--- src/rtl/noise_floor_ctrl_pkg.sv ---
// Shared tracking-engine definitions: controller state encoding, the
// estimator's reset floor, and the m-sequence period helper.
package noise_floor_ctrl_pkg;

    typedef enum logic [1:0] {
        ST_IDLE   = 2'd0,
        ST_WARMUP = 2'd1,
        ST_TRACK  = 2'd2
    } ctrl_state_e;

    localparam logic [15:0] NF_RESET_FLOOR = 16'd784;

    // Number of chips in one m-sequence period for an LFSR of the given length.
    function automatic int unsigned code_period(input int unsigned code_length);
        return (32'd1 << code_length) - 32'd1;
    endfunction

endpackage

--- src/rtl/noise_floor_ctrl_if.sv ---
// Bus between the noise-floor sequencer (master) and the noise-floor
// estimator (slave): sample/chip strobes, smoothing code, floor load and
// the estimator's current floor.
interface noise_floor_ctrl_if;
    logic        data_down_en;
    logic        shift_code;
    logic [1:0]  smooth_factor;
    logic        set_noise_floor;
    logic [15:0] noise_floor_i;
    logic [15:0] nf_value;

    modport master (
        output data_down_en,
        output shift_code,
        output smooth_factor,
        output set_noise_floor,
        output noise_floor_i,
        input  nf_value
    );

    modport slave (
        input  data_down_en,
        input  shift_code,
        input  smooth_factor,
        input  set_noise_floor,
        input  noise_floor_i,
        output nf_value
    );
endinterface

--- src/rtl/noise_floor_ctrl_chip_strobe_gen.sv ---
// Samples-per-chip divider and chip counter. Both run in every controller
// state and are cleared only by rst_b so they stay aligned with the
// estimator's LFSR, which is likewise reset only by rst_b.
module chip_strobe_gen
    import noise_floor_ctrl_pkg::*;
#(
    parameter int CODE_LENGTH = 10,
    parameter int DIV_BITS    = 8
) (
    input  logic                clk,
    input  logic                rst_b,
    input  logic                sample_valid,
    input  logic [DIV_BITS-1:0] cfg_code_div,
    output logic                shift_code,
    output logic                period_wrap
);

    localparam logic [CODE_LENGTH-1:0] LAST_CHIP =
        CODE_LENGTH'(code_period(CODE_LENGTH) - 32'd1);

    logic [DIV_BITS-1:0]    div_cnt_r;
    logic [CODE_LENGTH-1:0] chip_cnt_r;

    // The chip strobe must reach the estimator in the same cycle as the sample.
    assign shift_code  = sample_valid && (div_cnt_r == cfg_code_div);
    assign period_wrap = shift_code && (chip_cnt_r == LAST_CHIP);

    // Divide valid samples down to chips.
    always_ff @(posedge clk or negedge rst_b) begin
        if (!rst_b) begin
            div_cnt_r <= {DIV_BITS{1'b0}};
        end else if (sample_valid) begin
            if (div_cnt_r == cfg_code_div) begin
                div_cnt_r <= {DIV_BITS{1'b0}};
            end else begin
                div_cnt_r <= div_cnt_r + {{(DIV_BITS-1){1'b0}}, 1'b1};
            end
        end
    end

    // Count chips modulo the m-sequence period.
    always_ff @(posedge clk or negedge rst_b) begin
        if (!rst_b) begin
            chip_cnt_r <= {CODE_LENGTH{1'b0}};
        end else if (shift_code) begin
            if (chip_cnt_r == LAST_CHIP) begin
                chip_cnt_r <= {CODE_LENGTH{1'b0}};
            end else begin
                chip_cnt_r <= chip_cnt_r + {{(CODE_LENGTH-1){1'b0}}, 1'b1};
            end
        end
    end

endmodule

--- src/rtl/noise_floor_ctrl.sv ---
// Noise-floor estimator sequencer: chip strobe and sample gating, smoothing
// schedule (fast warm-up, slow tracking), initial/software floor loads and
// update reporting with a latched copy of the new floor.
module noise_floor_ctrl
    import noise_floor_ctrl_pkg::*;
#(
    parameter int CODE_LENGTH = 10,
    parameter int DIV_BITS    = 8
) (
    input  logic                clk,
    input  logic                rst_b,
    input  logic                sample_valid,
    input  logic                cfg_enable,
    input  logic [DIV_BITS-1:0] cfg_code_div,
    input  logic [15:0]         cfg_init_floor,
    input  logic [3:0]          cfg_fast_updates,
    input  logic [1:0]          cfg_fast_factor,
    input  logic [1:0]          cfg_slow_factor,
    input  logic                sw_set,
    input  logic [15:0]         sw_floor,
    noise_floor_ctrl_if.master  est,
    output logic                nf_update,
    output logic [15:0]         nf_latched,
    output logic [1:0]          ctrl_state
);

    logic        shift_code_s;
    logic        period_wrap_s;
    logic [1:0]  smooth_s;
    logic [3:0]  upd_inc_s;
    logic        warmup_done_s;

    ctrl_state_e state_r;
    logic [3:0]  upd_cnt_r;
    logic        discard_r;
    logic [2:0]  pipe_r;          // nf_update_r acts as the fourth (done) stage
    logic        set_nf_r;
    logic [15:0] nf_i_r;
    logic        nf_update_r;
    logic [15:0] nf_latched_r;

    chip_strobe_gen #(
        .CODE_LENGTH (CODE_LENGTH),
        .DIV_BITS    (DIV_BITS)
    ) u_chip_strobe_gen (
        .clk          (clk),
        .rst_b        (rst_b),
        .sample_valid (sample_valid),
        .cfg_code_div (cfg_code_div),
        .shift_code   (shift_code_s),
        .period_wrap  (period_wrap_s)
    );

    // Smoothing code follows the current state: fast only while warming up.
    always_comb begin
        smooth_s = cfg_slow_factor;
        case (state_r)
            ST_WARMUP: smooth_s = cfg_fast_factor;
            ST_TRACK:  smooth_s = cfg_slow_factor;
            default:   smooth_s = cfg_slow_factor;
        endcase
    end

    // Saturating update count and the warm-up exit test for the next update.
    always_comb begin
        upd_inc_s     = (upd_cnt_r == 4'hF) ? upd_cnt_r : (upd_cnt_r + 4'd1);
        warmup_done_s = (cfg_fast_updates == 4'd0) || (upd_inc_s == cfg_fast_updates);
    end

    assign est.data_down_en    = sample_valid & (state_r != ST_IDLE);
    assign est.shift_code      = shift_code_s;
    assign est.smooth_factor   = smooth_s;
    assign est.set_noise_floor = set_nf_r;
    assign est.noise_floor_i   = nf_i_r;
    assign nf_update           = nf_update_r;
    assign nf_latched          = nf_latched_r;
    assign ctrl_state          = state_r;

    // Sequencer FSM with floor loads, update pipe and floor latch. Priority:
    // disable, then enable from IDLE, then software set, then update handling.
    always_ff @(posedge clk or negedge rst_b) begin
        if (!rst_b) begin
            state_r      <= ST_IDLE;
            upd_cnt_r    <= 4'd0;
            discard_r    <= 1'b0;
            pipe_r       <= 3'b000;
            set_nf_r     <= 1'b0;
            nf_i_r       <= NF_RESET_FLOOR;
            nf_update_r  <= 1'b0;
            nf_latched_r <= NF_RESET_FLOOR;
        end else begin
            set_nf_r    <= 1'b0;
            nf_update_r <= 1'b0;
            pipe_r      <= {pipe_r[1:0], period_wrap_s && (state_r != ST_IDLE)};

            if (!cfg_enable) begin
                state_r <= ST_IDLE;
                pipe_r  <= 3'b000;
            end else if (state_r == ST_IDLE) begin
                set_nf_r  <= 1'b1;
                nf_i_r    <= cfg_init_floor;
                upd_cnt_r <= 4'd0;
                discard_r <= 1'b1;
                state_r   <= ST_WARMUP;
                pipe_r    <= 3'b000;
            end else if (sw_set) begin
                set_nf_r  <= 1'b1;
                nf_i_r    <= sw_floor;
                upd_cnt_r <= 4'd0;
                discard_r <= 1'b1;
                state_r   <= ST_WARMUP;
                pipe_r    <= 3'b000;
            end else begin
                // The first period after a load is partial, so its update is dropped.
                if (pipe_r[2]) begin
                    if (discard_r) begin
                        discard_r <= 1'b0;
                    end else begin
                        nf_update_r  <= 1'b1;
                        nf_latched_r <= est.nf_value;
                    end
                end
                // Count the update the cycle it is reported; smoothing changes after.
                if (nf_update_r) begin
                    upd_cnt_r <= upd_inc_s;
                    if ((state_r == ST_WARMUP) && warmup_done_s) begin
                        state_r <= ST_TRACK;
                    end
                end
            end
        end
    end

endmodule

--- src/flat_wrapper.sv ---
// flat-port wrapper written by rule: the top's interface ports become plain ports
module noise_floor_ctrl_flat import noise_floor_ctrl_pkg::*;
#(
    parameter int CODE_LENGTH = 10,
    parameter int DIV_BITS    = 8
)
  (clk, rst_b, sample_valid, cfg_enable, cfg_code_div, cfg_init_floor, cfg_fast_updates, cfg_fast_factor, cfg_slow_factor, sw_set, sw_floor, nf_update, nf_latched, ctrl_state, est_data_down_en, est_shift_code, est_smooth_factor, est_set_noise_floor, est_noise_floor_i, est_nf_value);
  noise_floor_ctrl_if est_i ();
  input  logic clk;
  input  logic rst_b;
  input  logic sample_valid;
  input  logic cfg_enable;
  input  logic [DIV_BITS-1:0] cfg_code_div;
  input  logic [15:0] cfg_init_floor;
  input  logic [3:0] cfg_fast_updates;
  input  logic [1:0] cfg_fast_factor;
  input  logic [1:0] cfg_slow_factor;
  input  logic sw_set;
  input  logic [15:0] sw_floor;
  output logic nf_update;
  output logic [15:0] nf_latched;
  output logic [1:0] ctrl_state;
  output wire logic [$bits(est_i.data_down_en)-1:0] est_data_down_en;
  output wire logic [$bits(est_i.shift_code)-1:0] est_shift_code;
  output wire logic [$bits(est_i.smooth_factor)-1:0] est_smooth_factor;
  output wire logic [$bits(est_i.set_noise_floor)-1:0] est_set_noise_floor;
  output wire logic [$bits(est_i.noise_floor_i)-1:0] est_noise_floor_i;
  input wire logic [$bits(est_i.nf_value)-1:0] est_nf_value;
  assign est_data_down_en = est_i.data_down_en;
  assign est_shift_code = est_i.shift_code;
  assign est_smooth_factor = est_i.smooth_factor;
  assign est_set_noise_floor = est_i.set_noise_floor;
  assign est_noise_floor_i = est_i.noise_floor_i;
  assign est_i.nf_value = est_nf_value;
  noise_floor_ctrl #(.CODE_LENGTH(CODE_LENGTH), .DIV_BITS(DIV_BITS)) u_core (.clk(clk), .rst_b(rst_b), .sample_valid(sample_valid), .cfg_enable(cfg_enable), .cfg_code_div(cfg_code_div), .cfg_init_floor(cfg_init_floor), .cfg_fast_updates(cfg_fast_updates), .cfg_fast_factor(cfg_fast_factor), .cfg_slow_factor(cfg_slow_factor), .sw_set(sw_set), .sw_floor(sw_floor), .est(est_i), .nf_update(nf_update), .nf_latched(nf_latched), .ctrl_state(ctrl_state));
endmodule
--- config.mk ---
export PLATFORM = ihp-sg13g2
export DESIGN_NAME = noise_floor_ctrl_flat
export DESIGN_NICKNAME = d
export VERILOG_FILES = /design/src/rtl/noise_floor_ctrl_pkg.sv /design/src/rtl/noise_floor_ctrl_if.sv /design/src/rtl/noise_floor_ctrl_chip_strobe_gen.sv /design/src/rtl/noise_floor_ctrl.sv /design/src/flat_wrapper.sv
export SDC_FILE = /design/constraint.sdc
export NUM_CORES = 1
export LEC_CHECK = 0
export BUFFER_PORTS_ARGS = -buffer_cell sg13g2_buf_2
export CELL_PAD_IN_SITES_DETAIL_PLACEMENT = 0
export CELL_PAD_IN_SITES_GLOBAL_PLACEMENT = 1
export CORE_MARGIN = 24
export CORE_UTILIZATION = 45
export CTS_BUF_LIST = sg13g2_buf_2 sg13g2_buf_4 sg13g2_buf_8
export DETAILED_ROUTE_END_ITERATION = 10
export PLACE_DENSITY_LB_ADDON = 0.1
export SYNTH_ARGS = -nofsm -noshare
export SYNTH_HDL_FRONTEND = slang
export SYNTH_SLANG_ARGS = --single-unit
--- constraint.sdc ---
create_clock -name clk -period 2.4 [get_ports clk]
set_input_delay 0.12 -clock clk [delete_from_list [all_inputs] [get_ports clk]]
set_output_delay 0.12 -clock clk [all_outputs]
set_load 0.1 [all_outputs]
# Word-level counts from Yosys, hierarchy flattened
# Cells that the tools add are included.
# classes
n_eq_ne,7
multipliers,0
mux,28
div_mod_pow,0
order_cmp,0
bitwise,4
n_addsub,3
shift,0
reduce_logical,16
# op_table
operator,count
16-bit 2-to-1 mux,2
4-bit 2-to-1 mux,4
2-bit 2-to-1 mux,6
1-bit 2-to-1 mux,11
"10-bit by 1-bit adder with 10-bit output, second input constant",1
"10-bit == test, second input constant",1
10-bit 2-to-1 mux,1
3-bit 2-to-1 mux,3
"8-bit by 1-bit adder with 8-bit output, second input constant",1
8-bit == test,1
8-bit 2-to-1 mux,1
"4-bit by 1-bit inequality test with 1-bit output, second input constant",2
2-bit AND reduction,4
3-bit nonzero test,2
5-bit AND reduction,1
"4-bit by 1-bit adder with 4-bit output, second input constant",1
4-bit == test,1
"4-bit == test, second input constant",1
1-bit logical AND,4
4-bit zero test,1
2-bit nonzero test,2
1-bit NOT,3
"2-bit by 1-bit == test with 1-bit output, second input constant",1
2-bit zero test,1
other kinds (2),2
# word_totals
input_bits,69
n_memories,0
romBits,0
output_inout_bits,40
mem_bits_rw,0
latch_bits,0
word_cells,68
regBits,62

# Longest topological paths before layout
# Gate-level depths: netlist of run 1.
# logic_depth
ltp_word,10
depth_mapped,6
ltp_nobuf,5

# Hierarchy
# Synthesis of run 1 repeated with hierarchy kept, for this count alone.
# unflattened
cells_unflattened,285
area_unflattened_um2,5617.3
# modules_own_cells
mod,seq_area_each_um2,instances,area_each_um2,cells_per_inst
noise_floor_ctrl,2155.5,1,3817.5,177
chip_strobe_gen,881.8,1,1799.8,108

# Worst setup path after synthesis of run 1
# No wires, ideal clock.
# synth_path
path_kind,flip-flop to output port
from,"reg u_core.state_r[1], in the netlist u_core.ctrl_state[1]"
to,out est_data_down_en
t_arrival_ns,1.521
t_required_ns,2.280
path_stages_with_launch,5
setup_slack_ns,0.759
n_path_buf,2
cell_sequence,dfrbpq_1 > nor2_1 > buf_2 > buf_2 > nor2b_1
# synth_between
elab_chain_cells,2
# synth_rtl
item,line_no,source
"start, declared",noise_floor_ctrl.sv:33,ctrl_state_e state_r;
"start signal, assigned",noise_floor_ctrl.sv:83,state_r <= ST_IDLE;
"start signal, assigned",noise_floor_ctrl.sv:97,state_r <= ST_IDLE;
"start signal, assigned",noise_floor_ctrl.sv:104,state_r <= ST_WARMUP;
2-bit nonzero test,noise_floor_ctrl.sv:70,assign est.data_down_en = sample_valid & (state_r != ST_IDLE);
1-bit bitwise AND,noise_floor_ctrl.sv:70,
"end, declared",flat_wrapper.sv:23,output wire logic [$bits(est_i.data_down_en)-1:0] est_data_down_en;
# Every way passes these cells.

# Worst setup path in the final report of run 1
# layout_path
from,"reg u_core.state_r[0], in the netlist u_core.ctrl_state[0]"
to,out est_data_down_en
# The elaborated chain is that of the path after synthesis.

==> out/qor.csv, run 1 <==
stage;metric;value;unit
run_status;outcome;finished with violations;
run_status;failing checks;fanout limit;
timing;Slew @ Worst Pin;0.6006;ns
placement;number of I/O port buffers;108;
drt;via density per instance;5.688;
cts;H-tree levels;4;
drt;DR WL Metal3;5057;um
worst_setup_path;max incr delay on CP;0.27;ns
worst_setup_path;Startpoint Class;flop;
drt;antenna-violating nets left;0;
floorplanning;Initial Util;0.4745;
yosys;Syn Std Cell Area;5568;um2
cts;CTS max path bufs;2;
worst_setup_path;critical path arrival;1.57;ns
cts;Skew-Pair Late Insertion Delay;0.32;ns
drt;DR iter-0 viols;133;
timing;final hold viol count;0;
yosys;synth unique cells;29;
worst_setup_path;worst endpoint required time;2.28;ns
timing;RSZ-0062 raised after global routing;no;
worst_setup_path;cell breakdown of the critical path;nor2_1, buf_1, buf_1, nor2b_1, buf_2;
drt;WL/cell;26.00;um
cts;Inserted Clock Buffers;17;
floorplanning;core area;11740;um2
drt;DR vias;2537;
worst_setup_path;Buf/Inv on CP;3;
timing;# setup viols final;0;
floorplanning;chip height;159.2;um
drt;DR WL Metal4;57;um
timing;Final Max Tran Viols;0;
drt;DRC viols;0;
worst_setup_path;Top delay family on crit path;buffers and inverters;
yosys;Cells after Synth;290;
cts;Root Driver;buf_4;
pwr;Leak Pwr;327.9;nW
drt;Top Metal Used;Metal4;
finish;share of layout cells above drive strength 1;0.2960;
floorplanning;IO Pins;109;
timing;Setup TNS;0;ns
worst_setup_path;CP Capture Type;output port;
floorplanning;chip width;159.2;um
finish;number of diodes;0;
worst_setup_path;critical path class;reg -> out;
worst_setup_path;Slowest-stage cell, CP;nor2_1;
timing;Period minus WS final;1.694;ns
global_routing;vias in the first global route;2735;
min_path;HP Class;in -> reg;
placement;hpwl dp;9276;um
global_routing;GR Overflow Total;0;
timing;fin crit share;0.7057;
yosys;Post-Synthesis Mean Instance Area;19.20;um2
floorplanning;Die ar.;25360;um2
finish;number of fill cells;599;
timing;Max Clock Skew;0.002598;ns
placement;GPL Wtd Cong;0.5690;
global_routing;Tot GR Track Use;0.06357;
cts;clock-pin slew on the worst setup and hold paths;0.03;ns
timing;Rel. slew slack;0.7605;
timing;FMAX;590.4;MHz
yosys;post-synth net total;359;
cts;setup repair bufs after CTS;0;
floorplanning;tap cells;0;
yosys;sequential fraction of the synthesis area;0.5455;
yosys;synthesis warning total;1;
pwr;Power Total;2.956;mW
drt;WL Metal2;6482;um
global_routing;largest net degree at the start of global routing;17;
finish;nets@finish;515;
worst_setup_path;worst-path fanout max;8;
flow_run;max-cap check violation count;0;
global_routing;initial antenna violation count;0;
worst_setup_path;Crit path top cell by count;buf_1;
pwr;Power Density;405.2;nW/um2
cts;CTS tree;done;
drt;DRT Wirelength;11600;um
yosys;Yosys reg bits;62;
floorplanning;num rows;28;
cts;clock sink count;62;
pwr;maximum VDD drop;0.004377;V
global_routing;first-pass GRT wire length;18180;um
finish;Area Growth Syn to Fin;30.99;%
timing;max-fanout violation count;1;
drt;DR pass1 iterations;4;
final cells by class:
type	count	area, um2	area share
Clock buffer	17	391.9	0.05373
Clock inverter	2	10.89	0.001493
Inverter	14	76.20	0.01045
Multi-Input combinational cell	204	2355	0.3229
Sequential cell	62	3037	0.4164
Timing Repair Buffer	147	1422	0.1950
what timing repair did:
item                      in CTS  in global routing
hold endpoints to repair      17                  0
gates resized for setup        0                  0
hold buffers                  17                  0
tightest hold or removal path, delay by kind of cell:
family,cells,cell delay (ns)
muxes,1,0.09
AOI/OAI and AO/OA,1,0.06
buffers and inverters,1,0.05
through the flow:
| stage | worst slack (ns) | area (um2) | util | hold slack (ns) | std cells |
|---|---|---|---|---|---|
| floorplan | 0.7587 | 5568 | - | 0.1921 | 290 |
| global placement | 0.8770 | 6613 | 0.5635 | 0.2538 | 410 |
| detailed placement | 0.7894 | 6613 | 0.5635 | 0.2569 | 410 |
| CTS | 0.6652 | 7294 | 0.6215 | 0.01021 | 446 |
| global route | 0.5281 | 7294 | 0.6215 | 0.01488 | 446 |
| finish | 0.7062 | 7294 | 0.6215 | 0.02959 | 446 |
cell usage in the layout (no fill, tap or decap), drive strengths merged, types with 6 or more instances in the layout:
master | Yosys | final
o21ai | 26 | 26
dlygate4sd3 | 0 | 17
buf | 10 | 147
nand3 | 6 | 6
nand4 | 8 | 8
inv | 14 | 16
xnor2 | 12 | 12
dfrbpq | 62 | 62
nand2b | 13 | 13
nor2 | 25 | 25
mux2 | 44 | 44
nand2 | 21 | 21
a21oi | 19 | 19
final timing paths:
kind                                                   from                                 endpoint  slack, ns  cells past startpoint
max                        u_core.ctrl_state[0]$_DFFE_PN0P_                         est_data_down_en       0.71                      5
min                                       cfg_init_floor[4]  u_core.est.noise_floor_i[4]$_DFFE_PN1P_       0.03                      3
max reg2reg                u_core.ctrl_state[0]$_DFFE_PN0P_        u_core.nf_latched[12]$_DFFE_PN0P_       0.87                      4
min reg2reg                      u_core.pipe_r[0]$_DFF_PN0_               u_core.pipe_r[1]$_DFF_PN0_       0.27                      1
max in group asynchronous                             rst_b         u_core.nf_latched[1]$_DFFE_PN0P_       1.74                      4
min in group asynchronous                             rst_b        u_core.nf_latched[15]$_DFFE_PN0P_       0.04                      1
report_power, final:
| group | switching [mW] | internal [mW] |
|---|---|---|
| clock network | 0.275 | 0.503 |
| logic | 0.370 | 0.201 |
| registers | 0.0594 | 1.55 |
| total | 0.705 | 2.25 |
logic make-up after synthesis:
logic type      Yosys count  synth area share
mux                      44            0.1434
compound gates           47           0.07820
simple gates             96            0.1571
buf+inv                  24           0.03161
xor+xnor                 17           0.04431
flops                    62            0.5455
metal layers:
| metal | track usage | up-vias |
|---|---|---|
| Metal1 | - | 1365 |
| Metal2 | 0.1602 | 1156 |
| Metal3 | 0.1006 | 16 |
| Metal4 | 0 | 0 |
| Metal5 | 0 | - |
synthesized netlist by cell type (all sizes together):
cell type   n  share of area
nand3b      2         0.0046
and2        5         0.0081
a21oi      19          0.031
nor2       25          0.033
inv        14          0.014
dfrbpq     62           0.55
buf        10          0.018
or3         1         0.0026
nand4       8          0.016
o21ai      26          0.042
a221oi      1         0.0026
nor2b       1         0.0016
nand2b     13          0.021
a21o        1         0.0023
xnor2      12          0.031
or4         1         0.0026
xor2        5          0.013
nor3        3         0.0075
mux2       44           0.14
and4        2         0.0052
and3        3         0.0068
or2         1         0.0016
nand3       6         0.0098
nand2      21          0.027
nor4        4         0.0098
flip-flops by register name, summed over array words and instances (netlist names):
signal and cells:
u_core.ctrl_state 2, u_core.discard_r 1, u_core.est.noise_floor_i 16, u_core.est.set_noise_floor 1, u_core.nf_latched 16, u_core.nf_update 1, u_core.pipe_r 3, u_core.u_chip_strobe_gen.chip_cnt_r 10
u_core.u_chip_strobe_gen.div_cnt_r 8, u_core.upd_cnt_r 4
Note: power is estimated with default switching activity, not from simulation.
==> inputs of run 2 (changes only) <==
CORE_UTILIZATION = 38   (was 45)
clock period = 1.36 ns   (was 2.4 ns; I/O delays follow)
==> run 2 against run 1 <==
Net effect:
- the run still ends with fanout limit unresolved
- first-iteration DRC count down 23%
- global-route usage down 0.26 points
- count of clock-buffer cells in the layout up 12
- utilization down 7.2 points
- via count up 2.6%
- sequential cell count unchanged
- critical path type unchanged
- largest cell class unchanged
- largest power group unchanged
==> out/qor.csv, run 2 (synthesis results as in run 1) <==
stage;metric;value;unit;change
worst_setup_path;worst endpoint required time;1.29;ns;was 2.28 ns
timing;FMAX;802.2;MHz;
finish;number of diodes;0;;unchanged
pwr;Power Total;5.532;mW;was 2.956 mW
worst_setup_path;Startpoint Class;flop;;unchanged
cts;clock-pin slew on the worst setup and hold paths;0.03;ns;about the same
global_routing;initial antenna violation count;0;;unchanged
pwr;Combinational Power Share;0.198;;was 0.193
worst_setup_path;crit path from;u_core.u_chip_strobe_gen.div_cnt_r[1]$_DFFE_PN0P_;;was u_core.ctrl_state[0]$_DFFE_PN0P_
timing;Final Max Tran Viols;0;;unchanged
pwr;Sw Pwr;1.331;mW;was 704.8 uW
run_status;outcome;finished with violations;;unchanged
finish;fin area;7786;um2;was 7294 um2
floorplanning;Initial Util;0.3929;;was 0.4745
cts;clock sink count;62;;unchanged
floorplanning;IO Pins;109;;unchanged
finish;nets@finish;544;;was 515
pwr;Switching Fraction;0.2406;;was 0.2385
drt;DR vias;2602;;was 2537
floorplanning;num rows;31;;was 28
pwr;Clock power frac;0.291;;was 0.263
cts;CTS max path bufs;2;;unchanged
global_routing;GR Overflow Total;0;;unchanged
global_routing;vias in the first global route;2913;;was 2735
pwr;Leak Pwr;452.6;nW;was 327.9 nW
timing;Period minus WS final;1.247;ns;
pwr;maximum VDD drop;0.008584;V;was 0.004377 V
worst_setup_path;worst-path fanout max;3;;was 8
floorplanning;Die ar.;28580;um2;was 25360 um2
drt;DRC viols;0;;unchanged
cts;Inserted Clock Buffers;17;;unchanged
placement;Placed Area;6748;um2;was 6613 um2
timing;max-fanout violation count;1;;unchanged
worst_setup_path;critical path arrival;1.18;ns;was 1.57 ns
floorplanning;chip width;169.1;um;was 159.2 um
timing;Slew @ Worst Pin;0.2574;ns;was 0.6006 ns
min_path;HP Class;in -> reg;;unchanged
worst_setup_path;CP Capture Type;output port;;unchanged
cts;Root Driver;buf_4;;unchanged
drt;antenna-violating nets left;0;;unchanged
finish;most common cell after layout, fill and taps aside;buf_2;;unchanged
drt;DRT Wirelength;12590;um;was 11600 um
drt;via density per instance;5.343;;was 5.688
global_routing;Tot GR Track Use;0.06093;;was 0.06357
worst_setup_path;Worst Reg-to-Reg Cells;6;;was 4
worst_setup_path;RR Startpoint;u_core.u_chip_strobe_gen.chip_cnt_r[4]$_DFFE_PN0P_;;was u_core.ctrl_state[0]$_DFFE_PN0P_
floorplanning;tap cells;0;;unchanged
timing;RSZ-0062 raised after global routing;yes;;was no
cts;Skew-Pair Late Insertion Delay;0.33;ns;was 0.32 ns
timing;hold slack;0.02670;ns;was 0.02959 ns
timing;Rel. slew slack;0.8973;;was 0.7605
drt;WL/cell;25.86;um;was 26.00 um
placement;number of I/O port buffers;108;;unchanged
timing;Max Clock Skew;0.006370;ns;was 0.002598 ns
drt;DR pass1 iterations;4;;unchanged
pwr;Sequential Power Share;0.512;;was 0.543
floorplanning;chip height;169.1;um;was 159.2 um
finish;most frequent cells in the layout;buf_2, dfrbpq_1, mux2_1, buf_1, dlygate4sd3_1;;was buf_2, dfrbpq_1, mux2_1, o21ai_1, nor2_1
timing;fin crit share;0.9165;;
worst_setup_path;R2R setup slack;0.12;ns;was 0.87 ns
timing;# setup viols final;0;;unchanged
finish;Final Core Density;0.5493;;was 0.6215
timing;final hold viol count;0;;unchanged
flow_run;max-cap check violation count;0;;unchanged
cts;CTS tree;done;;unchanged
worst_setup_path;end of the critical path;est_shift_code;;was est_data_down_en
global_routing;first-pass GRT wire length;19380;um;was 18180 um
worst_setup_path;Worst R2R End;u_core.u_chip_strobe_gen.chip_cnt_r[3]$_DFFE_PN0P_;;was u_core.nf_latched[12]$_DFFE_PN0P_
finish;share of layout cells above drive strength 1;0.3265;;was 0.2960
placement;hpwl dp;9729;um;was 9276 um
pwr;internal power;4.201;mW;was 2.250 mW
drt;DR iter-0 viols;103;;was 133
cts;H-tree levels;4;;unchanged
finish;Area Growth Syn to Fin;39.82;%;was 30.99%
pwr;Power Density;710.6;nW/um2;was 405.2 nW/um2
worst_setup_path;critical path class;reg -> out;;unchanged
run_status;failing checks;fanout limit;;unchanged
floorplanning;core area;14170;um2;was 11740 um2
global_routing;largest net degree at the start of global routing;17;;unchanged
placement;GPL Wtd Cong;0.5601;;was 0.5690
[run 2: worst max-delay path, cell delays in order, from the launching register on]
cell      delay [ns]
dfrbpq_2        0.19
xnor2_1         0.09
nand4_1         0.14
buf_2           0.11
nor3_2          0.16
buf_8           0.16
[run 2: power groups by stage]
stage	Sequential, mW	Clock [mW]	Combinational [mW]
after floorplan	3.16	0	0.423
after global routing	2.85	1.74	1.17
after CTS	2.85	1.64	1.05
after global placement	2.87	0	1.00
after detailed placement	2.87	0	0.999
final	2.83	1.61	1.09
[run 2: stage by stage]
stage | TNS, ns | setup slack, ns | instances
after floorplan | -0.3753 | -0.1450 | 290
after global placement | 0 | 0.1145 | 421
after detailed placement | 0 | 0.09819 | 421
after CTS | 0 | 0.004657 | 476
after global routing | -0.002761 | -0.002761 | 487
final | 0 | 0.1135 | 487
[run 2: repair_timing]
item,CTS,global route
setup buffers,0,7
gates resized for setup,2,2
pin swaps,0,5
endpoints found under the hold margin,24,2
setup endpoints to repair,1,1
hold buffers,24,4
[run 2: layout make-up]
class                           instances  area (um2)
Sequential cell                        62        3048
Fill cell                             791        6389
Clock buffer                           29       500.8
Timing Repair Buffer                  176        1791
Clock inverter                          2       10.89
Multi-Input combinational cell        204        2359
Inverter                               14       76.20
[run 2: per-layer routing]
| metal | GRT usage | routed length (um) | vias up |
|---|---|---|---|
| Metal1 | - | - | 1444 |
| Metal3 | 0.1093 | 6271 | 11 |
| Metal2 | 0.1369 | 6270 | 1147 |
| Metal5 | 0 | 0 | - |
| Metal4 | 0 | 52 | 0 |
[run 2: worst min path at each step]
stage                        from                                        to  slack (ns)  cells after the start
5_1_grt        cfg_init_floor[13]  u_core.est.noise_floor_i[13]$_DFFE_PN0P_       0.001                      3
6_report        cfg_init_floor[2]   u_core.est.noise_floor_i[2]$_DFFE_PN0P_        0.03                      3
3_3_place_gp      est_nf_value[4]          u_core.nf_latched[4]$_DFFE_PN1P_        0.20                      2
3_5_place_dp      est_nf_value[9]          u_core.nf_latched[9]$_DFFE_PN1P_        0.21                      2
2_1_floorplan     est_nf_value[4]          u_core.nf_latched[4]$_DFFE_PN1P_        0.14                      1
4_1_cts         cfg_init_floor[7]   u_core.est.noise_floor_i[7]$_DFFE_PN0P_        0.01                      3
==> inputs of run 3 (changes only) <==
--- a/constraint.sdc
+++ b/constraint.sdc
@@ -3,2 +3,2 @@
 set_output_delay 0.068 -clock clk [all_outputs]
-set_load 0.1 [all_outputs]
+set_load 0.02 [all_outputs]
==> run 3 against run 2 <==
Net effect:
- the run still ends with fanout limit unresolved
- total power fell by 11%
- critical path depth did not move
- register-to-register slack improved by 0.04 ns
- count of clock-buffer cells in the layout fell by 12
- die area did not move
- first-iteration DRC count fell by 5.8%
- final cell count fell by 5.1%
- sequential power barely moved
- utilization fell by 2.1 points
- sequential share of layout area rose by 1.4 points
- via count barely moved
- non-clock buffer count fell by 13
- largest power group unchanged
==> out/qor.csv, run 3 (synthesis results as in run 1) <==
stage;metric;value;unit;change
placement;hpwl dp;9558;um;was 9729 um
cts;Root Driver;buf_4;;unchanged
drt;DR WL Metal3;5688;um;was 6271 um
worst_setup_path;R2R setup slack;0.16;ns;was 0.12 ns
worst_setup_path;critical path arrival;1.17;ns;was 1.18 ns
timing;# setup viols final;0;;unchanged
worst_setup_path;Slowest-stage cell, CP;dfrbpq_1;;was dfrbpq_2
cts;clock-pin slew on the worst setup and hold paths;0.03;ns;about the same
finish;most common cell after layout, fill and taps aside;buf_2;;unchanged
drt;DR pass1 iterations;4;;unchanged
finish;nets@finish;531;;was 544
placement;GPL Wtd Cong;0.5759;;was 0.5601
floorplanning;Die ar.;28580;um2;unchanged
global_routing;largest net degree at the start of global routing;17;;unchanged
worst_setup_path;CP Capture Type;output port;;unchanged
drt;DR vias;2600;;was 2602
floorplanning;chip height;169.1;um;unchanged
drt;DR iter-0 viols;97;;was 103
worst_setup_path;critical path class;reg -> out;;unchanged
worst_setup_path;Worst R2R End;u_core.u_chip_strobe_gen.chip_cnt_r[6]$_DFFE_PN0P_;;was u_core.u_chip_strobe_gen.chip_cnt_r[3]$_DFFE_PN0P_
drt;via density per instance;5.628;;was 5.343
placement;number of I/O port buffers;108;;unchanged
timing;Slew @ Worst Pin;0.3116;ns;was 0.2574 ns
floorplanning;chip width;169.1;um;unchanged
finish;number of fill cells;818;;was 791
min_path;Hold Path Stages;3;;unchanged
finish;most frequent cells in the layout;buf_2, dfrbpq_1, mux2_1, o21ai_1, nor2_1;;was buf_2, dfrbpq_1, mux2_1, buf_1, dlygate4sd3_1
global_routing;initial antenna violation count;0;;unchanged
timing;Max Clock Skew;0.003257;ns;was 0.006370 ns
floorplanning;num rows;31;;unchanged
worst_setup_path;cell breakdown of the critical path;xnor2_1, nand4_1, buf_1, nor3_2, buf_2;;was xnor2_1, nand4_1, buf_2, nor3_2, buf_8
finish;number of diodes;0;;unchanged
run_status;outcome;finished with violations;;unchanged
timing;Period minus WS final;1.236;ns;was 1.247 ns
timing;Setup TNS;0;ns;unchanged
finish;Final Core Density;0.5283;;was 0.5493
placement;dpl cells;418;;was 421
timing;max-fanout violation count;1;;unchanged
global_routing;GR Overflow Total;0;;unchanged
flow_run;max-cap check violation count;0;;unchanged
cts;Skew-Pair Late Insertion Delay;0.32;ns;was 0.33 ns
timing;final hold viol count;0;;unchanged
global_routing;Tot GR Track Use;0.05893;;was 0.06093
worst_setup_path;worst endpoint required time;1.29;ns;about the same
floorplanning;IO Pins;109;;unchanged
worst_setup_path;Buf/Inv on CP;2;;unchanged
cts;Inserted Clock Buffers;17;;unchanged
drt;DRT Wirelength;12100;um;was 12590 um
timing;RSZ-0062 raised after global routing;no;;was yes
timing;FMAX;808.8;MHz;was 802.2 MHz
drt;DR WL Metal4;102;um;was 52 um
pwr;maximum VDD drop;0.009535;V;was 0.008584 V
finish;share of layout cells above drive strength 1;0.3030;;was 0.3265
min_path;HP Class;in -> reg;;unchanged
finish;Area Growth Syn to Fin;34.47;%;was 39.82%
cts;CTS max path bufs;2;;unchanged
cts;clock sink count;62;;unchanged
pwr;Power Density;657.5;nW/um2;was 710.6 nW/um2
drt;antenna-violating nets left;0;;unchanged
worst_setup_path;max incr delay on CP;0.22;ns;was 0.19 ns
min_path;hold endpoint;u_core.nf_update$_DFF_PN0_;;was u_core.est.noise_floor_i[2]$_DFFE_PN0P_
run_status;failing checks;fanout limit;;unchanged
drt;WL Metal2;6313;um;was 6270 um
timing;Rel. slew slack;0.8757;;was 0.8973
global_routing;first-pass GRT wire length;18710;um;was 19380 um
timing;Final Max Tran Viols;0;;unchanged
worst_setup_path;Startpoint Class;flop;;unchanged
worst_setup_path;worst-path fanout max;4;;was 3
timing;fin crit share;0.9091;;was 0.9165
worst_setup_path;Top delay family on crit path;simple AND/OR/NAND/NOR gates;;unchanged
cts;H-tree levels;4;;unchanged
floorplanning;Initial Util;0.3929;;unchanged
worst_setup_path;Worst Reg-to-Reg Cells;6;;unchanged
min_path;hold_sp;sw_set;;was cfg_init_floor[2]
worst_setup_path;RR Startpoint;u_core.u_chip_strobe_gen.div_cnt_r[6]$_DFFE_PN0P_;;was u_core.u_chip_strobe_gen.chip_cnt_r[4]$_DFFE_PN0P_
global_routing;vias in the first global route;2806;;was 2913
floorplanning;tap cells;0;;unchanged
finish;final cell count without fillers;462;;was 487
cts;CTS tree;done;;unchanged
pwr;Leak Pwr;464.4;nW;was 452.6 nW
drt;DRC viols;0;;unchanged
drt;WL/cell;26.20;um;was 25.86 um
floorplanning;core area;14170;um2;unchanged
-- run 3: cell count changes in the layout (fill, tap and decap cells not counted), sizes merged --
cell,delta
buf,-21
dlygate4sd3,-4
-- run 3: cell type report --
cell class                      instances  area, um2  share of cell area
Inverter                               14      76.20             0.01018
Multi-Input combinational cell        204       2355              0.3145
Clock inverter                          2      10.89            0.001454
Timing Repair Buffer                  163       1615              0.2157
Sequential cell                        62       3039              0.4059
Clock buffer                           17      391.9             0.05234
-- run 3: per-stage QoR --
step,instance area (um2),hold WS [ns],setup slack [ns],total power [mW]
after floorplan,5568,0.1401,0.2432,3.234
final,7488,0.01297,0.1237,4.924
after CTS,7484,0.006237,0.04561,4.968
after global placement,6675,0.2103,0.1839,3.502
after global routing,7488,0.01126,0.005503,5.149
after detailed placement,6682,0.2132,0.1523,3.508
-- run 3: worst max-delay path by stage --
stage | start | to | slack [ns] | cells after the start
detailed placement | u_core.u_chip_strobe_gen.div_cnt_r[6]$_DFFE_PN0P_ | u_core.u_chip_strobe_gen.chip_cnt_r[6]$_DFFE_PN0P_ | 0.15 | 6
CTS | u_core.ctrl_state[0]$_DFFE_PN0P_ | est_data_down_en | 0.05 | 5
floorplan | u_core.u_chip_strobe_gen.div_cnt_r[0]$_DFFE_PN0P_ | u_core.u_chip_strobe_gen.chip_cnt_r[5]$_DFFE_PN0P_ | 0.24 | 6
global placement | u_core.u_chip_strobe_gen.div_cnt_r[0]$_DFFE_PN0P_ | u_core.u_chip_strobe_gen.chip_cnt_r[7]$_DFFE_PN0P_ | 0.18 | 6
finish | u_core.u_chip_strobe_gen.div_cnt_r[5]$_DFFE_PN0P_ | est_shift_code | 0.12 | 5
global route | u_core.ctrl_state[0]$_DFFE_PN0P_ | est_data_down_en | 0.006 | 5
-- run 3: report_power, final --
part	internal [mW]	total, mW	switching [mW]
sequential	2.73	2.83	0.100
combinational	0.370	0.693	0.324
clock	0.888	1.40	0.510
total	3.99	4.92	0.934
-- run 3: repair_timing --
| action | in CTS | in global routing |
|---|---|---|
| pin swaps | 1 | 0 |
| setup endpoints to repair | 1 | 2 |
| hold endpoints to repair | 23 | 0 |
| gates resized for setup | 0 | 2 |
| hold buffers | 24 | 0 |
| setup buffers | 1 | 0 |
-- run 3: worst register-to-register path, stage by stage (launching register included) --
cell	delay [ns]
dfrbpq_1	0.21
xnor2_1	0.10
nand3_1	0.18
or3_2	0.29
buf_2	0.14
o21ai_1	0.10
o21ai_1	0.05
-- run 3: metal layers --
layer | global-route usage | vias to the layer above | share of wire
Metal1 | - | 1397 | -
Metal2 | 0.1412 | 1187 | 0.52
Metal3 | 0.09898 | 16 | 0.47
Metal4 | 0 | 0 | 0.0084
Metal5 | 0 | - | 0
